`src/rtl/seq_shifter.sv`:
```
// Multi-cycle shifter: shifts a WIDTH-bit operand by a run-time amount, one bit per clock,
// in LSL/LSR/ASR/ROL modes behind a start/busy/done handshake.
module seq_shifter #(
    parameter int WIDTH   = 32,
    parameter int SHAMT_W = 5
) (
    input  logic               clock,
    input  logic               reset,
    input  logic               start,
    input  logic [WIDTH-1:0]   data_in,
    input  logic [SHAMT_W-1:0] shamt,
    input  logic [1:0]         mode,
    output logic               busy,
    output logic               done,
    output logic [WIDTH-1:0]   data_out
);

    typedef enum logic [1:0] {
        IDLE  = 2'b00,
        SHIFT = 2'b01,
        DONE  = 2'b10
    } state_t;

    typedef enum logic [1:0] {
        LSL = 2'b00,
        LSR = 2'b01,
        ASR = 2'b10,
        ROL = 2'b11
    } mode_t;

    localparam logic [SHAMT_W-1:0] ONE = SHAMT_W'(1);

    state_t             state;
    state_t             state_next;
    mode_t              mode_q;
    logic [SHAMT_W-1:0] count;
    logic [WIDTH-1:0]   work;
    logic [WIDTH-1:0]   step;
    logic               accept;

    always_ff @(posedge clock) begin
        if (reset) begin
            state <= IDLE;
        end else begin
            state <= state_next;
        end
    end

    // A zero shift amount skips SHIFT entirely so the result appears one cycle after start.
    always_comb begin
        state_next = state;
        busy       = 1'b0;
        done       = 1'b0;
        accept     = 1'b0;
        case (state)
            IDLE: begin
                if (start) begin
                    accept     = 1'b1;
                    state_next = (shamt != '0) ? SHIFT : DONE;
                end
            end
            SHIFT: begin
                busy = 1'b1;
                if (count == ONE) begin
                    state_next = DONE;
                end
            end
            DONE: begin
                busy       = 1'b1;
                done       = 1'b1;
                state_next = IDLE;
            end
            default: begin
                state_next = IDLE;
            end
        endcase
    end

    always_comb begin
        step = work;
        case (mode_q)
            LSL:     step = {work[WIDTH-2:0], 1'b0};
            LSR:     step = {1'b0, work[WIDTH-1:1]};
            ASR:     step = {work[WIDTH-1], work[WIDTH-1:1]};
            ROL:     step = {work[WIDTH-2:0], work[WIDTH-1]};
            default: step = work;
        endcase
    end

    // The working register doubles as the result, so it holds its value after DONE.
    always_ff @(posedge clock) begin
        if (reset) begin
            work   <= '0;
            count  <= '0;
            mode_q <= LSL;
        end else if (accept) begin
            work   <= data_in;
            count  <= shamt;
            mode_q <= mode_t'(mode);
        end else if (state == SHIFT) begin
            work  <= step;
            count <= count - ONE;
        end
    end

    assign data_out = work;

endmodule

```
`config.mk`:
```
export PLATFORM = asap7
export DESIGN_NAME = seq_shifter
export DESIGN_NICKNAME = d
export VERILOG_FILES = /design/src/rtl/seq_shifter.sv
export SDC_FILE = /design/constraint.sdc
export NUM_CORES = 1
export LEC_CHECK = 0
export BUFFER_PORTS_ARGS = -buffer_cell BUFx3_ASAP7_75t_R
export CORE_ASPECT_RATIO = 0.9
export CORE_UTILIZATION = 40
export CORNER = BC
export CTS_CLUSTER_SIZE = 24
export DETAILED_ROUTE_END_ITERATION = 8
export GPL_TIMING_DRIVEN = 0
export PLACE_DENSITY = 0.73
export SLEW_MARGIN = 20
export SYNTH_ARGS = -nofsm -noshare
export SYNTH_HDL_FRONTEND = slang
export SYNTH_SLANG_ARGS = --single-unit
```
`constraint.sdc`:
```
# times in ps, capacitances in fF
create_clock -name clock -period 220 [get_ports clock]
set_clock_uncertainty 5 [all_clocks]
set_input_delay 22 -clock clock [delete_from_list [all_inputs] [get_ports clock]]
set_output_delay 22 -clock clock [all_outputs]
set_load 3 [all_outputs]
```
==> reports/metrics.sh, run 1 <==
RUN_STATUS='finished clean'
NETS=472
TIMING.FINAL.CRIT_SHARE_PCT=88.7
SYNTHTOPCELLSBYAREA='DFFHQNx1 (33%), AO221x1 (12%), AOI21x1 (10%)'
CRIT_FAMILY='buffers and inverters'
DESIGN.DIE.AREA_SQ_UM=134
CRITICAL_PATH_REQUIRED_PS=193
CTS_RESIZED=0
CRIT_CHAIN='BUFx6f, INVx4, AND2x2, BUFx6f, OR2x2, BUFx3'
DETAIL_ROUTE.ITER0.VIOLATIONS=95
MAX_FREQ_GHz=5.12
CP-START-KIND='register'
GRT_PASS1_VIAS=3072
VIA_COUNT=3137
TIMING.CRITICAL_PATH.SLOWEST_STAGE_CELL='DFFHQNx1'
SEQ_AREA_FRAC_SYNTH_PCT=32.6
CP-END-KIND='output pin'
CRITPATHMAXSTAGEDELAY_PS=43
CRITPATHMOSTFREQUENTCELL='BUFx6f'
SYNTH_TOP_CELL_BY_AREA='DFFHQNx1'
IO-PIN-COUNT=76
DETAILEDROUTE.FIRSTPASSITERATIONCOUNT=4
NETSWITCHINGPOWER_W=0.000338
FINAL-MAX-SLEW-VIOLATION-COUNT=0
WORST-R2R-CELL-COUNT=6
GLOBAL_ROUTE_USAGE_OVER_ALL_LAYERS_PCT=7.49
POWER.COMBINATIONAL.FRACTION_PCT=42.7
FINAL_LAYOUT_SIZE_SUFFIX_GT1_SHARE_PCT=45.2
COUNT_OF_INSERTED_ANTENNA_DIODE_CELLS=0
YOSYS_WARNINGS=1
CP_DATA_ARRIVAL_TIME_PS=168
P_INT_W=0.000672
SYNTH_COMPOUND_GATE_AREA_SHARE_PCT=36.8
TRITONCTS.NUM_BUFFERS=5
POST_SYNTH_DESIGN_CELL_AREA_SQ_UM=36.6
CLK_PIN_SLEW_PS=29
SETUP.WORST_PATH.CLASS='register to output pin'
HTREEDEPTH=2
CRITICAL_PATH.MAX_FANOUT=8
POWER_PER_CELL_AREA_mW_PER_MM2=20800
FINAL-INSTANCE-COUNT-EXCL-FILL=497
PLACEMENT_ROWS=33
HOLD_PATH.CLASS='input port to register'
GRT_PASS1_WL_MM=1.34
FP.COREAREA_SQ_UM=89.5
MAX-CLOCK-PATH-BUFFERS=2
HOLD_PATH_END='data_out[1]'
SETUP_VIOL=0
DIE_WIDTH_MICRONS=12.1
CTS-ROOT-BUF='BUFx2'
CTS_TREE='done'
YS_FF_LATCH=41
REGISTER_TO_REGISTER_PATH_SETUP_SLACK_PS=54
SYN_TO_FINAL_GROWTH_PCT=32.4
YOSYS.AREA_SHARE.XOR_XNOR_PCT=0.876
PLACE.GP.CONGESTION=0.512
SYNTH_FA_HA_AREA_SHARE_PCT=0
DR_WL_M3_MICRONS=374
START_UTIL_PCT=40.9
CRIT_BUF_INV=4
SETUP_TNS_PS=0
HOLD_PATH_STARTPOINT='data_in[1]'
FINISH.UTILIZATION_PCT=54.2
M4_WIRELENGTH_MICRONS=60
CTS.SINK_COUNT=41
SYNTHCELLS=315
HPWL_MICRONS=606
DIE_H_MICRONS=11.1
WL_M2_MICRONS=349
REG2REG_FROM='state[1]'
DRCVIOLATIONCOUNT=0
ANTENNA_VIOLATING_NETS_POST_ROUTE=0
MULTI_INPUT_GATE_AREA_IN_THE_FINAL_LAYOUT_SQ_UM=19.2
LARGEST_NET_DEGREE_AT_THE_START_OF_GLOBAL_ROUTING=14
P_LEAK_nW=28.0
FILLER_CELL_COUNT=484
TIMING.MAX_SLEW.REL_SLACK_PCT=84.9
P_SEQ_SHARE_PCT=36.9
SYNTH_TOP_AREA_SHARE_PCT=32.6
WORST-SLEW-PIN-TRANSITION_PS=48.4
ROUTED_WL_MICRONS=817
MOSTFREQUENTLAYOUTCELL='BUFx3'
AVERAGE_FOOTPRINT_OF_A_SYNTHESIZED_CELL_SQ_UM=0.116
RSZ_0062_RAISED_AFTER_GLOBAL_ROUTING='false'
SYNTH_SIMPLE_GATE_AREA_SHARE_PCT=14.8
FINISH.INSTANCE_AREA_SQ_UM=48.5
LAYOUT.AREA.SEQ_SQ_UM=12.0
YOSYSUNIQUECELLTYPES=28
LAYOUT_COMMON_CELLS='BUFx3 (81), INVx1 (69), BUFx2 (48), DFFHQNx1 (41), AO21x1 (40)'
PLACED_INST_AREA_SQ_UM=45.1
SYN_NETS=357
WORSTSKEWPAIRLATENCY_PS=41
MAIN_COMBINATIONAL_CELL_FAMILY_BY_AREA_AFTER_SYNTHESIS='compound AO/OA/AOI/OAI gates'
WL_PER_CELL_MICRONS=1.64
VIAS_PER_CELL=6.31
WORST_R2R_ENDPOINT='data_out[1]'
DP_CELLS=456
MAXCAPVIOLCOUNT=0
OVERFLOW=0
CTS_SETUP_BUFFERS=0
PORTBUFFERS=75
HOLD_VIOL=0
IRDROPWORSTVDD_mV=6.12
TIMING.FINAL.CRIT_PERIOD_PS=195
HOLD_DEPTH=4
FIN_HOLD_WS_PS=1.38
PWR-SHARE-CLK_PCT=20.4
SW_FRAC_OF_TOTAL_PCT=33.4
## final cells by class
| type | count | area share (%) |
|---|---|---|
| Multi-Input combinational cell | 180 | 39.6 |
| Timing Repair Buffer | 108 | 18.5 |
| Tap cell | 66 | 3.97 |
| Inverter | 71 | 6.55 |
| Clock inverter | 1 | 0.150 |
| Clock buffer | 7 | 1.89 |
| Buffer | 23 | 4.69 |
| Sequential cell | 41 | 24.6 |
## worst max path at each step
stage | startpoint | to | slack, ps | cells past startpoint
after floorplan | mode_q[0] | data_out[2] | 64 | 5
after global placement | mode_q[0] | data_out[28] | 57 | 5
after global routing | state[0] | busy | 19 | 6
after CTS | state[0] | busy | 24 | 6
after detailed placement | mode_q[0] | data_out[26] | 57 | 5
final | state[0] | busy | 25 | 6
## worst min-delay path, delay by kind of cell
family,cells,cell delay [ps]
buffers and inverters,2,15
AOI/OAI and AO/OA,2,22
## kinds of logic after synthesis
group,count (synthesis)
DFF,41
buffers and inverters,94
and+or+nand+nor,59
AOI/OAI and AO/OA,119
xor gates and xnor gates,2
## metal layers
layer  up-vias  part of all wire [%]  track usage, %
M7           -                     0               0
M6           0                     0               0
M5           0                   4.0            2.14
M4          38                   7.3            2.45
M3         180                    46            14.8
M2        1629                    43            17.0
M1        1290                     -               -
## flip-flops by register name, indices dropped and copies added (netlist names)
name / count
data_out: 32
count: 5
mode_q: 2
state: 2
## power groups by stage
stage | registers, W | clock network (W) | logic (W)
after global placement | 0.000383 | 0 | 0.000417
after CTS | 0.000372 | 0.000207 | 0.000433
after global routing | 0.000376 | 0.000214 | 0.000449
final | 0.000372 | 0.000206 | 0.000432
after floorplan | 0.000376 | 0 | 0.000327
after detailed placement | 0.000383 | 0 | 0.000418
## through the flow
stage / total power (W) / worst slack (ps)
finish: 0.00101 / 24.8
global route: 0.00104 / 19.0
CTS: 0.00101 / 23.8
detailed placement: 0.000802 / 57.1
global placement: 0.000800 / 57.2
floorplan: 0.000703 / 63.5
## synthesized netlist by cell type
master    count
AND2x2       33
AND3x1        8
AND3x2        1
AND3x4        1
AO21x1       40
AO21x2        1
AO221x1      30
AO32x1        2
AOI21x1      32
BUFx2        10
BUFx3         6
BUFx6f        7
DFFHQNx1     41
INVx1        69
INVx3         1
INVx4         1
NAND2x1       5
NAND3x1       1
NOR2x1        1
OA211x2       6
OA21x2        7
OAI21x1       1
OR2x2         3
OR3x1         3
OR4x1         2
OR5x1         1
XNOR2x2       1
XOR2x2        1
## repair_timing
item,4_1_cts,5_1_grt
endpoints found under the setup margin,0,0
hold buffers,32,1
hold endpoints to repair,31,1
Power figures use the tool's default switching activity.
==> run 2, diff against run 1 <==
CAP_MARGIN = 30   (was not set)
CORE_ASPECT_RATIO = 2   (was 0.9)
clock period = 215 ps   (was 220 ps; I/O delays follow)
==> run 2 against run 1 <==
Compared with the run above:
- sequential power rose by 3%
- clock power decreased by 15%
- non-clock buffer count grew 2
- cell area up 1.8%
- power down 0.76%
- core utilization rose by 1.5 points
- via count fell by 0.48%
- routed wire length increased by 5.4%
- die area grew 1.7%
- critical path type unchanged
==> reports/metrics.sh, run 2 (synthesized netlist as in run 1, its figures left out) <==
RUN_STATUS='finished clean'
PLACED_INST_AREA_SQ_UM=46.0  # +2.1%
P_LEAK_nW=27.9  # -0.58%
FINAL-MAX-SLEW-VIOLATION-COUNT=0  # unchanged
WORST-SLEW-PIN-TRANSITION_PS=50.7  # +2.31 ps
DIE_H_MICRONS=15.5  # +40%
CTS_TREE='done'
DETAIL_ROUTE.ITER0.VIOLATIONS=77  # -19%
GRT_PASS1_WL_MM=1.42  # +5.6%
CTS_RESIZED=0  # unchanged
VIA_COUNT=3122  # -0.48%
LAYOUT_COMMON_CELLS='BUFx3 (81), INVx1 (69), BUFx2 (46), DFFHQNx1 (41), AO21x1 (40)'
MAXCAPVIOLCOUNT=0  # unchanged
LAYOUT.AREA.SEQ_SQ_UM=12.0  # unchanged
SETUP_TNS_PS=0  # unchanged
MULTI_INPUT_GATE_AREA_IN_THE_FINAL_LAYOUT_SQ_UM=19.2  # unchanged
CTS.SINK_COUNT=41  # unchanged
TRITONCTS.NUM_BUFFERS=5  # unchanged
COUNT_OF_INSERTED_ANTENNA_DIODE_CELLS=0  # unchanged
FP.COREAREA_SQ_UM=88.6  # -1.0%
RSZ_0062_RAISED_AFTER_GLOBAL_ROUTING='false'
HOLD_PATH.CLASS='input port to register'
CRITICAL_PATH_REQUIRED_PS=189  # -5 ps
DETAILEDPLACE.WORSTSLACK_PS=50.7  # -6.36 ps
START_UTIL_PCT=41.3  # +0.42 points
WL_PER_CELL_MICRONS=1.62  # -1.4%
CRITPATHMAXSTAGEDELAY_PS=40  # -3 ps
VIAS_PER_CELL=5.88  # -6.9%
SYN_TO_FINAL_GROWTH_PCT=34.8
HTREEDEPTH=2  # unchanged
FLIP_FLOP_COUNT_OF_THE_LARGEST_REGISTER_AFTER_LAYOUT=32  # unchanged
DESIGN_POWER_TOTAL_W=0.00100  # -0.76%
FINAL_LAYOUT_SIZE_SUFFIX_GT1_SHARE_PCT=45.5  # +0.25 points
CRIT_CHAIN='BUFx6f, INVx4, AND2x2, BUFx6f, OR2x2, BUFx3'
POSTCTSHOLDBUFS=35  # +9.4%
PLACEMENT_ROWS=49  # +48%
IO-PIN-COUNT=76  # unchanged
NETS=474  # +0.42%
CP_DATA_ARRIVAL_TIME_PS=167  # about the same
CRITICAL_PATH.MAX_FANOUT=8  # unchanged
LARGEST_NET_DEGREE_AT_THE_START_OF_GLOBAL_ROUTING=13  # -1
DRCVIOLATIONCOUNT=0  # unchanged
GLOBAL_ROUTE_USAGE_OVER_ALL_LAYERS_PCT=8.04  # +0.55 points
HOLD_VIOL=0  # unchanged
WORST-R2R-CELL-COUNT=5  # -1
GRT_PASS1_VIAS=3241  # +5.5%
DETAILEDROUTE.FIRSTPASSITERATIONCOUNT=4  # unchanged
DESIGN.DIE.AREA_SQ_UM=136  # +1.7%
MAX-CLOCK-PATH-BUFFERS=2  # unchanged
MAX_FREQ_GHz=5.16
MOSTFREQUENTLAYOUTCELL='BUFx3'
TIMING.CRITICAL_PATH.SLOWEST_STAGE_CELL='DFFHQNx1'
SETUP.WORST_PATH.CLASS='register to output pin'
FILLER_CELL_COUNT=534  # +10%
TIMING.FINAL.CRIT_PERIOD_PS=194
CRITPATHMOSTFREQUENTCELL='BUFx6f'
PLACE.GP.CONGESTION=0.525  # +2.5%
ROUTED_WL_MICRONS=861  # +5.4%
OVERFLOW=0  # unchanged
POWER_PER_CELL_AREA_mW_PER_MM2=20300  # -2.5%
CTS_SETUP_BUFFERS=0  # unchanged
POSTLAYOUTSETUPSLACKWORST_PS=21.0  # -3.72 ps
DIE_WIDTH_MICRONS=8.77  # -27%
SETUP_VIOL=0  # unchanged
CP-START-KIND='register'
HPWL_MICRONS=665  # +9.8%
WORSTSKEWPAIRLATENCY_PS=43  # +2 ps
CTS-ROOT-BUF='BUFx4'
HOLD_DEPTH=3  # -1
FINISH.INSTANCE_AREA_SQ_UM=49.4  # +1.8%
ANTENNA_VIOLATING_NETS_POST_ROUTE=0  # unchanged
IRDROPWORSTVDD_mV=4.72  # -23%
CP-END-KIND='output pin'
TIMING.FINAL.CRIT_SHARE_PCT=90.2
CLK_PIN_SLEW_PS=18  # -11 ps
PORTBUFFERS=75  # unchanged
TIMING.MAX_SLEW.REL_SLACK_PCT=84.1  # -0.72 points
-- run 2: changes by cell type in the layout (fill, tap and decap cells not counted) --
| cell | change |
|---|---|
| BUFx2 | -2 |
| BUFx24 | -1 |
| BUFx4 | +5 |
-- run 2: final timing paths --
path / from / to / slack (ps)
min reg2reg: data_out[31] / data_out[30] / 43
min: shamt[1] / count[1] / 3
max reg2reg: mode_q[1] / data_out[20] / 51
max: state[0] / busy / 21
-- run 2: final cells by class --
cell class                      instances  share of cell area, %
Timing Repair Buffer                  110                   18.5
Multi-Input combinational cell        180                   38.9
Buffer                                 23                   4.61
Clock buffer                            7                   1.42
Sequential cell                        41                   24.2
Inverter                               71                   6.44
Tap cell                               98                   5.79
Clock inverter                          1                  0.148
-- run 2: power by group --
group / leakage, nW / internal, W / total (W) / switching, W
Combinational: 20.8 / 0.000241 / 0.000445 / 0.000204
Clock: 0.560 / 0.0000754 / 0.000175 / 0.0000995
Sequential: 6.56 / 0.000341 / 0.000382 / 0.0000414
Total: 27.9 / 0.000657 / 0.00100 / 0.000345
-- run 2: worst max-delay path: cells and delay by family, from the launching register on --
family	cells	cell delay, ps
buf+inv	4	52
flops	1	40
simple gates	2	31
-- run 2: per-stage QoR --
| step | util (%) | cells | hold slack, ps |
|---|---|---|---|
| 2_1_floorplan | - | 315 | 23.9 |
| 3_3_place_gp | 52.0 | 488 | 40.3 |
| 3_5_place_dp | 52.0 | 488 | 40.5 |
| 4_1_cts | 55.7 | 531 | 2.15 |
| 5_1_grt | 55.7 | 531 | 0.899 |
| 6_report | 55.7 | 531 | 2.84 |
-- run 2: per-layer routing --
metal	vias up	share of wire [%]	global-route usage (%)	wire length (microns)
M1	1294	-	-	-
M7	-	0	0	0
M3	181	56	18.8	479
M2	1599	30	13.5	257
M6	0	0	0	0
M4	48	8.5	2.69	73
M5	0	5.8	3.61	50
==> run 3, diff against run 2 <==
CELL_PAD_IN_SITES_DETAIL_PLACEMENT = 2   (was not set)
CELL_PAD_IN_SITES_GLOBAL_PLACEMENT = 2   (was not set)
CORE_UTILIZATION = 33   (was 40)
PLACE_DENSITY = 0.91   (was 0.73)
==> run 3 against run 2 <==
Compared with the run above:
- core utilization decreased by 9.9 points
- power increased by 0.81%
- routed wire length grew 21%
- highest routed layer unchanged
- clock power barely moved
- clock-buffer cell count unchanged
- global-route usage grew 0.076 points
- combinational power increased by 1%
- via count grew 4.0%
- fmax down 0.68%
- register-to-register slack worse by 2 ps
- critical path type unchanged
- sequential share of layout area barely moved
- worst hold slack lost 1.9 ps
==> reports/metrics.sh, run 3 (synthesized netlist as in run 1, its figures left out) <==
MOSTFREQUENTLAYOUTCELL='BUFx3'
GRT_PASS1_WL_MM=1.64  # +16%
HPWL_MICRONS=795  # +20%
VIAS_PER_CELL=6.04  # +2.7%
FINAL_LAYOUT_SIZE_SUFFIX_GT1_SHARE_PCT=45.1  # -0.38 points
ANTENNA_VIOLATING_NETS_POST_ROUTE=0  # unchanged
TIMING.FINAL.CRIT_SHARE_PCT=90.8  # +0.62 points
POWER.COMBINATIONAL.FRACTION_PCT=44.6  # +0.2 points
PWR-SHARE-CLK_PCT=17.5  # about the same
DIE_H_MICRONS=16.9  # +8.8%
NETSWITCHINGPOWER_W=0.000354  # +2.6%
CTS-ROOT-BUF='BUFx4'
P_SEQ_SHARE_PCT=37.9  # -0.3 points
WORST_R2R_ENDPOINT='data_out[8]'
MAXCAPVIOLCOUNT=0  # unchanged
CTS_SETUP_BUFFERS=0  # unchanged
LAYOUT_COMMON_CELLS='BUFx3 (81), INVx1 (69), BUFx2 (43), DFFHQNx1 (41), AO21x1 (40)'
DETAILEDROUTE.FIRSTPASSITERATIONCOUNT=3  # -1
COUNT_OF_INSERTED_ANTENNA_DIODE_CELLS=0  # unchanged
SETUP_VIOL=0  # unchanged
FP.COREAREA_SQ_UM=108  # +22%
SETUP.WORST_PATH.START='state[0]'
IRDROPWORSTVDD_mV=4.71  # -0.23%
POWER_PER_CELL_AREA_mW_PER_MM2=20400  # +0.66%
ENDPOINT='busy'
DRCVIOLATIONCOUNT=0  # unchanged
CP-START-KIND='register'
CRITICAL_PATH.MAX_FANOUT=8  # unchanged
HOLD_VIOL=0  # unchanged
DESIGN_POWER_TOTAL_W=0.00101  # +0.81%
RSZ_0062_RAISED_AFTER_GLOBAL_ROUTING='false'
WORST-R2R-CELL-COUNT=6  # +1
IO-PIN-COUNT=76  # unchanged
SETUP_TNS_PS=0  # unchanged
CP-END-KIND='output pin'
RUN_STATUS='finished clean'
PLACEMENT_ROWS=54  # +10%
MAX_FREQ_GHz=5.12  # -0.68%
HTREEDEPTH=2  # unchanged
START_UTIL_PCT=34.0  # -7.4 points
PLACE.GP.CONGESTION=0.522  # -0.40%
TIMING.MAX_SLEW.REL_SLACK_PCT=83.9  # -0.23 points
P_INT_W=0.000657  # -0.13%
P_LEAK_nW=27.8  # -0.47%
DIE_WIDTH_MICRONS=9.45  # +7.8%
FINISH.UTILIZATION_PCT=45.8  # -9.9 points
DR_WL_M3_MICRONS=610  # +27%
FILLER_CELL_COUNT=780  # +46%
ROUTED_WL_MM=1.04  # +21%
VIA_COUNT=3248  # +4.0%
TRITONCTS.NUM_BUFFERS=5  # unchanged
REGISTER_TO_REGISTER_PATH_SETUP_SLACK_PS=48  # -2 ps
CP_DATA_ARRIVAL_TIME_PS=169  # about the same
TIMING.FINAL.CRIT_PERIOD_PS=195  # +1.33 ps
WORSTSKEWPAIRLATENCY_PS=42  # about the same
WL_M2_MICRONS=332  # +29%
NETS=471  # -0.63%
CRITICAL_PATH_REQUIRED_PS=189  # about the same
REG2REG_FROM='state[1]'
GRT_PASS1_VIAS=3482  # +7.4%
SW_FRAC_OF_TOTAL_PCT=35.0  # +0.61 points
SETUP.WORST_PATH.CLASS='register to output pin'
DESIGN.DIE.AREA_SQ_UM=160  # +17%
M4_WIRELENGTH_MICRONS=52  # -29%
GLOBAL_ROUTE_USAGE_OVER_ALL_LAYERS_PCT=8.11  # +0.076 points
CLK_PIN_SLEW_PS=18  # about the same
FINAL-MAX-SLEW-VIOLATION-COUNT=0  # unchanged
OVERFLOW=0  # unchanged
HOLD_PATH.CLASS='input port to register'
MAX-CLOCK-PATH-BUFFERS=2  # unchanged
DETAIL_ROUTE.ITER0.VIOLATIONS=65  # -16%
WL_PER_CELL_MICRONS=1.94  # +20%
LARGEST_NET_DEGREE_AT_THE_START_OF_GLOBAL_ROUTING=13  # unchanged
HOLD_PATH_STARTPOINT='data_in[0]'
WORST-SLEW-PIN-TRANSITION_PS=51.5  # +0.745 ps
FLIP_FLOP_COUNT_OF_THE_LARGEST_REGISTER_AFTER_LAYOUT=32  # unchanged
PORTBUFFERS=75  # unchanged
CTS.SINK_COUNT=41  # unchanged
CTS_TREE='done'
SYN_TO_FINAL_GROWTH_PCT=35.0
## run 3: cell types whose count changed in the layout (fill, tap and decap cells not counted), sizes merged
cell,change
BUF,-3
## run 3: how the worst min path moves through the flow
stage	to	slack (ps)	cells past startpoint
floorplan	data_out[3]	24	2
finish	data_out[0]	1	3
global route	data_out[0]	0.3	3
detailed placement	data_out[4]	41	3
global placement	data_out[4]	41	3
CTS	count[2]	0.3	4
## run 3: worst max-delay path: stages (launching register included)
cell and delay [ps]:
DFFHQNx1 40, BUFx6f 17, INVx4 7, AND2x2 15, BUFx6f 14, OR2x2 16, BUFx3 14
## run 3: cell type report
| cell class | instances | area, sq um | area share [%] |
|---|---|---|---|
| multi-input cells | 180 | 19.2 | 38.9 |
| flip-flops and latches | 41 | 12.0 | 24.2 |
| repair buffers | 107 | 8.89 | 18.0 |
| inverters | 71 | 3.18 | 6.43 |
| well taps | 108 | 3.15 | 6.37 |
| plain buffers | 23 | 2.27 | 4.60 |
| clock buffers | 7 | 0.700 | 1.42 |
| clock inverters | 1 | 0.0729 | 0.147 |
## run 3: repair_timing
item                      in CTS  in global routing
gates resized for setup        0                  0
hold endpoints to repair      31                  0
hold buffers                  32                  0
## run 3: power by group through the flow
stage,sequential (W),clock [W],combinational [W]
final,0.000383,0.000177,0.000450
after detailed placement,0.000394,0,0.000437
after global placement,0.000393,0,0.000429
after floorplan,0.000385,0,0.000335
after global routing,0.000386,0.000185,0.000469
after CTS,0.000383,0.000178,0.000452
## run 3: per-stage QoR
step / area [sq um] / hold WS, ps / setup WS [ps] / instances
floorplan: 36.6 / 23.9 / 58.5 / 315
global placement: 46.3 / 40.9 / 50.9 / 498
detailed placement: 46.3 / 40.9 / 49.5 / 498
CTS: 49.4 / 0.307 / 19.3 / 538
global route: 49.4 / 0.291 / 14.9 / 538
finish: 49.4 / 0.958 / 19.7 / 538
## run 3: layer usage
metal,vias to the layer above,share of wire (%),GRT usage [%]
M5,0,4.5,2.83
M4,47,5.0,1.66
M6,0,0,0
M7,-,0,0
M2,1774,32,13.5
M1,1288,-,-
M3,139,58,20.5
